`config.mk`:
```
export PLATFORM = ihp-sg13g2
export DESIGN_NAME = pipeline_sequencer
export DESIGN_NICKNAME = d
export VERILOG_FILES = /design/src/rtl/pipeline_sequencer.sv
export SDC_FILE = /design/constraint.sdc
export NUM_CORES = 1
export LEC_CHECK = 0
export BUFFER_PORTS_ARGS = -buffer_cell sg13g2_buf_2
export CAP_MARGIN = 0
export CORE_ASPECT_RATIO = 0.75
export CORE_UTILIZATION = 38
export CTS_BUF_LIST = sg13g2_buf_2 sg13g2_buf_4 sg13g2_buf_8
export CTS_CLUSTER_SIZE = 5
export DETAILED_ROUTE_END_ITERATION = 16
export PLACE_DENSITY = 0.86
export SLEW_MARGIN = 25
export SYNTH_ARGS = -nofsm -noshare
export SYNTH_HDL_FRONTEND = slang
export SYNTH_SLANG_ARGS = --single-unit
```
`constraint.sdc`:
```
create_clock -name clk_25mhz -period 1.5 [get_ports clk_25mhz]
set_clock_uncertainty 0.15 [all_clocks]
set_input_delay 0.3 -clock clk_25mhz [delete_from_list [all_inputs] [get_ports clk_25mhz]]
set_output_delay 0.3 -clock clk_25mhz [all_outputs]
set_load 0.01 [all_outputs]
```
`src/rtl/pipeline_sequencer.sv`:
```
// Contour pipeline sequencer: steps sobel -> erosion -> one_edge -> color_contour and owns the shared memory ports.
// Optional per-stage watchdog enabled by defining STAGE_TIMEOUT_EN.
module pipeline_sequencer #(
  parameter int ADDR_W  = 19,
  parameter int EDGE_W  = 3,
  parameter int TIMEOUT = 2000000
) (
  input  logic              clk_25mhz,
  input  logic              rst,
  input  logic              run,
  input  logic              abort,
  input  logic [1:0]        depth,
  output logic              sobel_start,
  output logic              erosion_start,
  output logic              edge_start,
  output logic              color_start,
  input  logic              sobel_done,
  input  logic              erosion_done,
  input  logic              one_edge_done,
  input  logic              color_done,
  input  logic [ADDR_W-1:0] st_addr_a [4],
  input  logic [EDGE_W-1:0] st_din_a [4],
  input  logic [ADDR_W-1:0] st_addr_b [1:3],
  input  logic [ADDR_W-1:0] sobel_rgb_addr,
  input  logic [ADDR_W-1:0] vga_addr,
  output logic [ADDR_W-1:0] edge_bram_addr,
  output logic [EDGE_W-1:0] edge_bram_din,
  output logic              edge_bram_we,
  output logic [ADDR_W-1:0] edge_bram_addrb,
  output logic [ADDR_W-1:0] memory_read_addr,
  output logic [2:0]        stage,
  output logic              busy,
  output logic              done,
  output logic              error
);

  typedef enum logic [2:0] {
    ST_IDLE     = 3'd0,
    ST_SOBEL    = 3'd1,
    ST_EROSION  = 3'd2,
    ST_ONE_EDGE = 3'd3,
    ST_COLOR    = 3'd4,
    ST_DONE     = 3'd5,
    ST_ERROR    = 3'd6
  } state_t;

  state_t      state_q, state_d;
  logic [1:0]  depth_q, depth_d;
  logic [3:0]  done_vec, done_q, done_rise;
  logic        entry_q;
  logic        in_stage;
  logic [1:0]  cur_idx;
  logic [1:0]  last_idx;
  logic        timeout_hit;
  logic [3:0]  starts;

  assign done_vec  = {color_done, one_edge_done, erosion_done, sobel_done};
  assign done_rise = done_vec & ~done_q;
  assign in_stage  = (state_q == ST_SOBEL) || (state_q == ST_EROSION) ||
                     (state_q == ST_ONE_EDGE) || (state_q == ST_COLOR);
  assign last_idx  = (depth_q == 2'd0) ? 2'd1 : depth_q;

  always_comb begin
    cur_idx = 2'd0;
    case (state_q)
      ST_EROSION:  cur_idx = 2'd1;
      ST_ONE_EDGE: cur_idx = 2'd2;
      ST_COLOR:    cur_idx = 2'd3;
      default:     cur_idx = 2'd0;
    endcase
  end

`ifdef STAGE_TIMEOUT_EN
  logic [31:0] tmo_cnt_q;

  // Counter restarts on every state change so each stage gets its own full budget
  always_ff @(posedge clk_25mhz or posedge rst) begin
    if (rst) begin
      tmo_cnt_q <= '0;
    end else if (state_d != state_q) begin
      tmo_cnt_q <= '0;
    end else if (in_stage) begin
      tmo_cnt_q <= tmo_cnt_q + 32'd1;
    end
  end

  assign timeout_hit = in_stage && (tmo_cnt_q == 32'(TIMEOUT - 1));
  assign error       = (state_q == ST_ERROR);
`else
  assign timeout_hit = 1'b0;
  assign error       = 1'b0;
`endif

  // State register
  always_ff @(posedge clk_25mhz or posedge rst) begin
    if (rst) begin
      state_q <= ST_IDLE;
      depth_q <= 2'd0;
      done_q  <= 4'd0;
      entry_q <= 1'b0;
    end else begin
      state_q <= state_d;
      depth_q <= depth_d;
      done_q  <= done_vec;
      entry_q <= (state_d != state_q);
    end
  end

  // Next state: abort wins, then the current stage's done edge, then the watchdog
  always_comb begin
    state_d = state_q;
    depth_d = depth_q;
    if (abort) begin
      state_d = ST_IDLE;
    end else begin
      case (state_q)
        ST_IDLE, ST_DONE, ST_ERROR: begin
          if (run) begin
            state_d = ST_SOBEL;
            depth_d = depth;
          end
        end
        ST_SOBEL, ST_EROSION, ST_ONE_EDGE, ST_COLOR: begin
          if (!entry_q && done_rise[cur_idx]) begin
            state_d = (cur_idx == last_idx) ? ST_DONE : state_t'(state_q + 3'd1);
          end else if (timeout_hit) begin
            state_d = ST_ERROR;
          end
        end
        default: state_d = ST_IDLE;
      endcase
    end
  end

  // Outputs and port ownership
  always_comb begin
    starts           = 4'b0000;
    edge_bram_addr   = '0;
    edge_bram_din    = '0;
    edge_bram_we     = 1'b0;
    edge_bram_addrb  = vga_addr;
    memory_read_addr = vga_addr;
    case (state_q)
      ST_SOBEL: begin
        starts           = 4'b0001;
        edge_bram_addr   = st_addr_a[0];
        edge_bram_din    = st_din_a[0];
        edge_bram_we     = 1'b1;
        memory_read_addr = sobel_rgb_addr;
      end
      ST_EROSION: begin
        starts          = 4'b0011;
        edge_bram_addr  = st_addr_a[1];
        edge_bram_din   = st_din_a[1];
        edge_bram_we    = 1'b1;
        edge_bram_addrb = st_addr_b[1];
      end
      ST_ONE_EDGE: begin
        starts          = 4'b0111;
        edge_bram_addr  = st_addr_a[2];
        edge_bram_din   = st_din_a[2];
        edge_bram_we    = 1'b1;
        edge_bram_addrb = st_addr_b[2];
      end
      ST_COLOR: begin
        starts          = 4'b1111;
        edge_bram_addr  = st_addr_a[3];
        edge_bram_din   = st_din_a[3];
        edge_bram_we    = 1'b1;
        edge_bram_addrb = st_addr_b[3];
      end
      ST_DONE: begin
        case (last_idx)
          2'd2:    starts = 4'b0111;
          2'd3:    starts = 4'b1111;
          default: starts = 4'b0011;
        endcase
      end
      default: starts = 4'b0000;
    endcase
  end

  assign sobel_start   = starts[0];
  assign erosion_start = starts[1];
  assign edge_start    = starts[2];
  assign color_start   = starts[3];
  assign stage         = state_q;
  assign busy          = in_stage;
  assign done          = (state_q == ST_DONE);

endmodule
```
==> metrics.txt, run 1 <==
Lkg Pwr 215.7 nW; hold endpoint done_q[0]; vias in the first global route 3,559; pwr/cell area 229.6 mW/mm^2; R2R Path End stage[1]; Yosys top cell by area mux2_1; IO Port Bufs 262; CTS root buf buf_4; vias 3,674; Worst-path clk slew 40 ps; switching share of power 0.3505; slowest stage cell, crit path dfrbpq_2; worst slew pin tran 280.5 ps; TAP cells 0; first-pass GRT wire length 25,660 um; Gate power share 0.656; hold_buf cts 0; Hold Crit Start sobel_done; Initial Util 0.3887; I/O pin cnt 264; Seq pwr share 0.261; period utilization 1.050; Slowest Stage Delay on Critical Path 230 ps; outcome finished with violations; part of the power in the clock network 0.083; clk sink count 10; CP arrival 1120 ps; initial antenna violation count 0; core area 0.009341 sq mm; startpoint type of the worst setup path flop; final setup fails 43; Crit Path Class reg -> out; commonest non-fill, non-tap cell in the layout buf_2; max-fanout violation count 0; Max-slew headroom 0.8881; Slew Viols, Final 0; Die W 147.9 um; # fillers 441; failing checks setup timing; DRT iter0 DRCs 256; RSZ-0062 raised after global routing yes; WHS 73.02 ps; switching power 0.0005612 W; Max Cap Viol 0; hpwl dp 15,590 um; NumNets Final 807; synth unique cells 23; Area Overhead vs Synth 92.05%; worst-path cell chain buf_1 > nor3_2 > buf_8 > buf_1 > mux2_1 > buf_2; Chip Height 119.7 um; f_max 0.6352 GHz; post-layout power 0.001601 W; hold-critical path depth 1; most frequent cells in the layout buf_2 (276), nand2_1 (46), a221oi_1 (41), o21ai_1 (41), mux2_1 (38); setup slack on the worst flop-to-flop path 80 ps; pin count of the biggest net entering global routing 9; share of Yosys cell area claimed by the top area cell type 0.1900; fin crit period 1574 ps; WL/cell 30.14 um; number of diodes 0; Mean Syn Cell Area 11.98 sq um; final RePlAce weighted congestion 0.6382; maximum vdd drop 3.312 mV; pre-CTS setup slack 13.25 ps; DRT Pass-1 Iters 5; Hold Vio Cnt, Final 0; Synth Instances 303; Mapped Area 0.003631 sq mm; CP max FO 7; CTS tree done; Num CTS Buffers 3; Tot GR Track Use 0.1284; CP dominant cell by count buf_1; final worst slack -74.40 ps; register area share after synthesis 0.1350; routed wire length 18,450 um; synthesized net count 496; WP data required 1050 ps; Clock Latency Late Sink 170 ps; layout cell share with drive strength beyond 1 0.5458; Hold WC Path Type in -> reg; reg-to-reg startpoint stage[1]; Clock Tree Buf Depth 2; Via density 6.003; Post-route DRC 0; Pint 0.001040 W; die area 0.01769 sq mm; top cells by area, synth mux2_1 (19%), a221oi_1 (16%), dfrbpq_1 (13%); row count 22; Overflow after GRT 0; #FFs+latches synth 10; CP endpoint kind output port; post-route ant nets 0; final setup TNS -1203 ps; H-tree Lvls 1; Yosys Warn Count 1; r2r worst-path depth 8
## cells in the mapped netlist, drive strengths merged
| cell | count |
|---|---|
| a21o | 8 |
| a21oi | 17 |
| a221oi | 41 |
| a22oi | 26 |
| and2 | 2 |
| buf | 33 |
| dfrbpq | 10 |
| inv | 10 |
| mux2 | 38 |
| nand2 | 46 |
| nand2b | 1 |
| nand3 | 1 |
| nor2 | 13 |
| nor2b | 4 |
| nor3 | 4 |
| nor4 | 2 |
| o21ai | 41 |
| or2 | 2 |
| or3 | 1 |
| tielo | 1 |
| xnor2 | 2 |
## layout make-up
cell class,count,area [sq um],share of cell area
Clock buffer,3,43.55,0.006245
Inverter,10,63.50,0.009107
Multi-Input combinational cell,249,2867,0.4111
Sequential cell,10,493.5,0.07078
Tie cell,1,7.258,0.001041
Timing Repair Buffer,339,3498,0.5017
## worst max-delay path: cells and delay by family, from the launching register on
kind	cells	cell delay (ps)
muxes	1	170
DFF	1	230
buffers and inverters	4	410
and+or+nand+nor	1	140
## registers in the layout, summed over array words and instances, names as in the netlist
signal and flops:
entry_q 1, done_q 4, stage 3, depth_q 2
## metal layers
| metal | global-route usage | wire [um] |
|---|---|---|
| Metal5 | 0 | 0 |
| Metal2 | 0.3030 | 8412 |
| Metal4 | 0.003470 | 1222 |
| Metal3 | 0.2179 | 8811 |
## per-stage QoR
| stage | util | std cells | cell area (sq um) |
|---|---|---|---|
| after CTS | 0.7146 | 600 | 6675 |
| final | 0.7465 | 612 | 6973 |
| after global routing | 0.7465 | 612 | 6973 |
| after detailed placement | 0.6791 | 595 | 6343 |
| after floorplan | - | 303 | 3638 |
| after global placement | 0.6791 | 595 | 6343 |
## timing repair
item	4_1_cts	5_1_grt
pin swaps	18	33
resized for setup	57	32
setup buffers	4	13
setup endpoints to repair	58	61
## worst max path at each step
stage / slack [ps] / start / cells past startpoint / end
after floorplan: 4 / stage[2] / 7 / edge_bram_addrb[6]
after global placement: 60 / stage[1] / 7 / edge_bram_addrb[6]
after detailed placement: 10 / stage[1] / 7 / edge_bram_addr[16]
after CTS: -10 / stage[1] / 7 / edge_bram_addr[13]
after global routing: -130 / stage[2] / 6 / memory_read_addr[7]
final: -70 / stage[2] / 6 / memory_read_addr[7]
## power by group through the flow
stage	combinational, W	sequential [W]	clock, W
finish	0.00105	0.000418	0.000132
global route	0.00112	0.000421	0.000148
CTS	0.000985	0.000417	0.000131
detailed placement	0.000929	0.000418	0
global placement	0.000905	0.000416	0
floorplan	0.000440	0.000411	0
## cells by family (layout without fill, tap and decap cells)
kind of cell / count (synthesis) / after routing / share of synthesized area
multiplexers: 38 / 38 / 0.1900
flip-flops: 10 / 10 / 0.1350
buffers and inverters: 43 / 352 / 0.08798
AND/OR/NAND/NOR: 76 / 76 / 0.1625
AO/OA/AOI/OAI: 133 / 133 / 0.4146
other: 1 / 1 / 0.002000
XOR/XNOR: 2 / 2 / 0.007998
(Power assumes the default switching activity.)
==> run 2: changes to the inputs <==
--- a/config.mk
+++ b/config.mk
@@ -5,7 +5,7 @@
 export SDC_FILE = /design/constraint.sdc
 export NUM_CORES = 1
 export LEC_CHECK = 0
-export BUFFER_PORTS_ARGS = -buffer_cell sg13g2_buf_2
+export BUFFER_PORTS_ARGS = -buffer_cell sg13g2_buf_4
 export CAP_MARGIN = 0
 export CORE_ASPECT_RATIO = 0.75
 export CORE_UTILIZATION = 38
==> metrics.txt, run 2 (synthesized netlist as in run 1, its figures left out) <==
outcome finished with violations; failing checks setup timing; Biggest register done_q; post-route ant nets 0; most frequent cells in the layout buf_4 (268), nand2_1 (43), a221oi_1 (41), o21ai_1 (41), mux2_1 (38); RSZ-0062 raised after global routing yes; startpoint type of the worst setup path flop; slowest stage cell, crit path dfrbpq_2; Chip Height 119.7 um; CP delay by family, top buffers and inverters; IO Port Bufs 262; Buf/Inv on CP 5; Die W 147.9 um; Post-route DRC 0; pwr/cell area 223.2 mW/mm^2; worst-path cell chain inv_4 > nor2_2 > buf_8 > buf_8 > buf_1 > a221oi_1 > o21ai_1 > buf_4; switching power 0.0006327 W; initial antenna violation count 0; Hold WC Path Type in -> reg; routed wire length 22,170 um; final RePlAce weighted congestion 0.6231; vias in the first global route 3,644; period utilization 1.107; hpwl dp 16,920 um; R2R Path End stage[1]; max-fanout violation count 0; commonest non-fill, non-tap cell in the layout buf_4; TAP cells 0; Gate power share 0.710; Tot GR Track Use 0.1444; r2r worst-path depth 9; Slew Viols, Final 0; max reg flops 4; core area 0.009341 sq mm; final worst slack -160.0 ps; row count 22; die area 0.01769 sq mm; CP dominant cell by count buf_8; setup slack on the worst flop-to-flop path -80 ps; Initial Util 0.3887; Clock Tree Buf Depth 2; Via density 6.487; number of diodes 0; Hold Vio Cnt, Final 0; WP data required 1050 ps; hold endpoint done_q[0]; Hold Crit Start sobel_done; Num CTS Buffers 3; # fillers 246; Worst path depth 8; CP endpoint kind output port; DRT Pass-1 Iters 5; Clock Latency Late Sink 170 ps; worst slew pin tran 245.9 ps; CTS tree done; CP max FO 8; Lkg Pwr 176.7 nW; maximum vdd drop 3.495 mV; Max Cap Viol 0; NumNets Final 815; Worst-path clk slew 40 ps; WL/cell 35.75 um; Area Overhead vs Synth 136.6%; final setup fails 64; DRT iter0 DRCs 272; vias 4,022; CP startpoint stage[1]; Crit Path Class reg -> out; Overflow after GRT 0; WHS 71.14 ps; reg-to-reg startpoint stage[1]; final core occ 0.9196; Seq pwr share 0.220; layout cell share with drive strength beyond 1 0.5532; CTS root buf buf_4; switching share of power 0.3300; clk sink count 10; pin count of the biggest net entering global routing 9; Pint 0.001284 W; Max-slew headroom 0.9019; part of the power in the clock network 0.070; first-pass GRT wire length 28,190 um; I/O pin cnt 264; Slowest Stage Delay on Critical Path 230 ps; f_max 0.6024 GHz; hold-critical path depth 1; CP arrival 1210 ps; fin crit period 1660 ps; H-tree Lvls 1
-- run 2: how the worst max path moves through the flow --
stage | to
floorplan | edge_bram_addrb[6]
detailed placement | edge_bram_addr[9]
global placement | edge_bram_addr[1]
finish | edge_bram_addrb[14]
global route | edge_bram_addrb[14]
CTS | edge_bram_addrb[18]
-- run 2: worst reg2reg max path, delay by kind of cell, from the launching register on --
family,cells,stage delay [ps]
buffers and inverters,3,330
AO/OA/AOI/OAI,2,180
multiplexers,1,190
AND/OR/NAND/NOR,3,380
flip-flops,1,230
-- run 2: cell type report --
class / instances / area (sq um) / share of cell area
tie: 1 / 7.258 / 0.0008450
clock buffer: 3 / 43.55 / 0.005070
inverter: 10 / 67.13 / 0.007816
timing repair buffer: 347 / 5080 / 0.5915
multi-input combinational: 249 / 2896 / 0.3371
sequential: 10 / 495.3 / 0.05767
-- run 2: power groups by stage --
| stage | clock, W | sequential (W) | combinational, W |
|---|---|---|---|
| floorplan | 0 | 0.000411 | 0.000440 |
| global placement | 0 | 0.000417 | 0.00112 |
| detailed placement | 0 | 0.000419 | 0.00114 |
| CTS | 0.000131 | 0.000418 | 0.00123 |
| global route | 0.000142 | 0.000424 | 0.00142 |
| finish | 0.000134 | 0.000423 | 0.00136 |
-- run 2: repair_timing --
item / 4_1_cts / 5_1_grt
endpoints found under the setup margin: 58 / 65
cloned: 0 / 0
pin swaps: 22 / 45
setup buffers: 14 / 15
resized for setup: 63 / 34
hold buffers: 0 / 0
-- run 2: metrics by stage --
stage / std cells / power, W / setup TNS (ps) / area (sq um) / worst slack [ps]
2_1_floorplan: 303 / 0.0008515 / 0 / 3638 / 3.970
3_3_place_gp: 593 / 0.001533 / 0 / 7762 / 12.64
3_5_place_dp: 593 / 0.001560 / -455.6 / 7762 / -110.7
4_1_cts: 609 / 0.001777 / -395.7 / 8234 / -48.72
5_1_grt: 620 / 0.001989 / -5619 / 8589 / -204.0
6_report: 620 / 0.001917 / -2984 / 8589 / -160.0
-- run 2: metal layers --
layer,vias up,GRT usage,wire length (um)
Metal1,1808,-,-
Metal2,1887,0.3454,9832
Metal3,322,0.2367,10230
Metal4,5,0.01014,2081
Metal5,-,0,25
==> run 3: changes to the inputs <==
--- a/config.mk
+++ b/config.mk
@@ -5,10 +5,11 @@
 export SDC_FILE = /design/constraint.sdc
 export NUM_CORES = 1
 export LEC_CHECK = 0
+export ABC_AREA = 1
 export BUFFER_PORTS_ARGS = -buffer_cell sg13g2_buf_4
 export CAP_MARGIN = 0
 export CORE_ASPECT_RATIO = 0.75
-export CORE_UTILIZATION = 38
+export CORE_UTILIZATION = 36
 export CTS_BUF_LIST = sg13g2_buf_2 sg13g2_buf_4 sg13g2_buf_8
 export CTS_CLUSTER_SIZE = 5
 export DETAILED_ROUTE_END_ITERATION = 16
==> metrics.txt, run 3 <==
Fail Step global routing; I/O pin cnt 264; Num CTS Buffers 3; Placed Cells 597; synth unique cells 28; pre-CTS setup slack -100.5 ps; Main synth FF type dfrbpq_1; hpwl dp 17,280 um; pin count of the biggest net entering global routing 9; CTS root buf buf_4; row count 21; register area share after synthesis 0.1496; Chip Height 117.6 um; H-tree Lvls 1; Yosys Warn Count 1; #FFs+latches synth 10; count leader, synth nand2_1; IO Port Bufs 262; Mapped Area 0.003277 sq mm; GRT worst endpoint edge_bram_addrb[4]; Clock Tree Buf Depth 2; Worst End Pin Type output port; synthesized net count 498; share of Yosys cell area claimed by the top area cell type 0.2105; outcome did not finish; clk sink count 10; Synth top cells by count nand2_1 (95), a22oi_1 (48), buf_1 (18); Yosys top cell by area nand2_1; final RePlAce weighted congestion 0.6664; Synth Instances 305; top cells by area, synth nand2_1 (21%), a22oi_1 (16%), dfrbpq_1 (15%); Mean Syn Cell Area 10.74 sq um; First Err [ERROR DPL-0038] Utilization greater than 100%, impossible to legalize; Die W 145.2 um; Initial Util 0.3772
## run 3: cells by family after synthesis
kind of cell	count (synthesis)	synth area share
xor gates and xnor gates	1	0.004432
muxes	14	0.07756
other	1	0.002216
buffers and inverters	44	0.1147
DFF	10	0.1496
and+or+nand+nor	163	0.4177
AOI/OAI and AO/OA	72	0.2338
## run 3: through the flow
stage	hold WS (ps)	instance area (sq um)
global placement	177.4	7272
CTS	69.10	8159
detailed placement	179.0	7272
floorplan	140.5	3284
## run 3: repair_timing
item / 4_1_cts
gates resized for setup: 95
setup buffers: 31
pin swaps: 15
endpoints found under the setup margin: 67
hold buffers: 0
==> run 4: changes to the inputs <==
--- a/config.mk
+++ b/config.mk
@@ -8,12 +8,9 @@
 export ABC_AREA = 1
 export BUFFER_PORTS_ARGS = -buffer_cell sg13g2_buf_4
 export CAP_MARGIN = 0
-export CORE_ASPECT_RATIO = 0.75
 export CORE_UTILIZATION = 36
-export CTS_BUF_LIST = sg13g2_buf_2 sg13g2_buf_4 sg13g2_buf_8
-export CTS_CLUSTER_SIZE = 5
 export DETAILED_ROUTE_END_ITERATION = 16
-export PLACE_DENSITY = 0.86
+export PLACE_DENSITY_LB_ADDON = 0.15
 export SLEW_MARGIN = 25
 export SYNTH_ARGS = -nofsm -noshare
 export SYNTH_HDL_FRONTEND = slang
==> metrics.txt, run 4 <==
Biggest register done_q; Metal2 WL 11,160 um; Mapped Area 0.003277 sq mm; Num CTS Buffers 3; clk sink count 10; Chip Height 130.4 um; Max-slew headroom 0.9011; failing checks setup timing; Overflow after GRT 0; Metal4 Wirelength 4697 um; top cells by area, synth nand2_1 (21%), a22oi_1 (16%), dfrbpq_1 (15%); hold_buf cts 0; Lkg Pwr 165.2 nW; Main synth FF type dfrbpq_1; synth unique cells 28; Synth Instances 305; final worst slack -310.8 ps; layout cell share with drive strength beyond 1 0.5875; startpoint type of the worst setup path flop; routed wire length 26,080 um; WL Metal3 10,140 um; Yosys Warn Count 1; Slew Viols, Final 0; Crit Path Class reg -> reg; post-route ant nets 0; hpwl dp 17,920 um; die area 0.01701 sq mm; first-pass GRT wire length 32,000 um; Clock Latency Late Sink 170 ps; post-layout power 0.001454 W; RSZ-0062 raised after global routing yes; pwr/cell area 176.1 mW/mm^2; WP data required 1410 ps; final core occ 0.9577; final RePlAce weighted congestion 0.6701; pin count of the biggest net entering global routing 9; NumNets Final 835; #FFs+latches synth 10; Initial Util 0.3801; Worst-path clk slew 50 ps; Max Cap Viol 0; CP endpoint kind flop; I/O pin cnt 264; Yosys top cell by area nand2_1; number of diodes 0; max reg flops 4; share of Yosys cell area claimed by the top area cell type 0.2105; TAP cells 0; Clock Tree Buf Depth 2; core area 0.008622 sq mm; CP arrival 1720 ps; IO Port Bufs 262; most frequent cells in the layout buf_4 (269), nand2_1 (71), a22oi_1 (48); synthesized net count 498; CP max FO 6; DRT Pass-1 Iters 5; initial antenna violation count 0; CTS root buf buf_4; commonest non-fill, non-tap cell in the layout buf_4; outcome finished with violations; setup slack on the worst flop-to-flop path -310 ps; pre-CTS setup slack -103.2 ps; fin crit period 1811 ps; DRT iter0 DRCs 510; period utilization 1.207; f_max 0.5522 GHz; Synth top cells by count nand2_1 (95), a22oi_1 (48), buf_1 (18); Via density 6.881; Hold WC Path Type in -> reg; final setup fails 73; WL/cell 40.76 um; register area share after synthesis 0.1496; Mean Syn Cell Area 10.74 sq um; Hold Vio Cnt, Final 0; maximum vdd drop 2.381 mV; Area Overhead vs Synth 152.0%; max-fanout violation count 0; Post-route DRC 0; CTS tree done; vias in the first global route 3,722; Tot GR Track Use 0.1742; H-tree Lvls 1; vias 4,404; worst slew pin tran 248.0 ps; row count 24; Die W 130.4 um; count leader, synth nand2_1
-- run 4: cell type report --
| cell class | count | area [sq um] |
|---|---|---|
| Timing Repair Buffer | 357 | 5068 |
| Multi-Input combinational cell | 250 | 2511 |
| Sequential cell | 10 | 495.3 |
| Fill cell | 142 | 364.7 |
| Inverter | 19 | 132.5 |
| Clock buffer | 3 | 43.55 |
| Tie cell | 1 | 7.258 |
-- run 4: per-stage QoR --
stage / area (sq um) / TNS [ps] / hold slack [ps] / cells
after floorplan: 3284 / 0 / 140.5 / 305
after global placement: 7321 / -239.0 / 161.6 / 596
after detailed placement: 7321 / -1688 / 181.3 / 596
after CTS: 7958 / -4762 / 70.28 / 629
after global routing: 8257 / -16300 / 62.29 / 640
final: 8257 / -12130 / 67.91 / 640
-- run 4: critical path, stage by stage (launching register included) --
cell	delay, ps
dfrbpq_2	250
buf_1	120
nor3_2	60
buf_2	100
nor2_1	100
nand3_1	200
nand3_1	140
nand2_1	130
nand2_2	70
nand2_2	50
nand2_2	50
nand2_2	60
nand2_1	40
nand2_1	50
nor2_1	80
nand2_1	60
-- run 4: timing repair --
action                     CTS  global route
gates resized for setup     67            34
setup endpoints to repair   69            73
setup buffers               31            12
cloned                       0             0
pin swaps                   19            12
-- run 4: layer usage --
metal,vias to the layer above,part of all wire,track usage
Metal1,1748,-,-
Metal2,2120,0.43,0.4374
Metal3,522,0.39,0.2455
Metal4,14,0.18,0.04522
Metal5,-,0.0033,0
-- run 4: final timing paths --
check                                start    endpoint  cells after the start
worst min register to register  depth_q[0]  depth_q[0]                      2
worst max-delay path              stage[1]     entry_q                     15
min in group asynchronous              rst  depth_q[1]                      2
max in group asynchronous              rst  depth_q[0]                      3
worst max register to register    stage[1]     entry_q                     15
worst min-delay path            color_done   done_q[3]                      1
-- run 4: cell families (layout without fill, tap and decap cells) --
kind of cell    Yosys count  count (layout)  synth area share
simple gates            163             163            0.4177
compound gates           72              72            0.2338
buf+inv                  44             379            0.1147
mux                      14              14           0.07756
flops                    10              10            0.1496
other cells               1               1          0.002216
xor+xnor                  1               1          0.004432
-- run 4: power breakdown --
| group | switching, W | total (W) | internal, W |
|---|---|---|---|
| clock network | 0.0000671 | 0.000141 | 0.0000736 |
| logic | 0.000366 | 0.000911 | 0.000545 |
| registers | 0.0000164 | 0.000403 | 0.000387 |
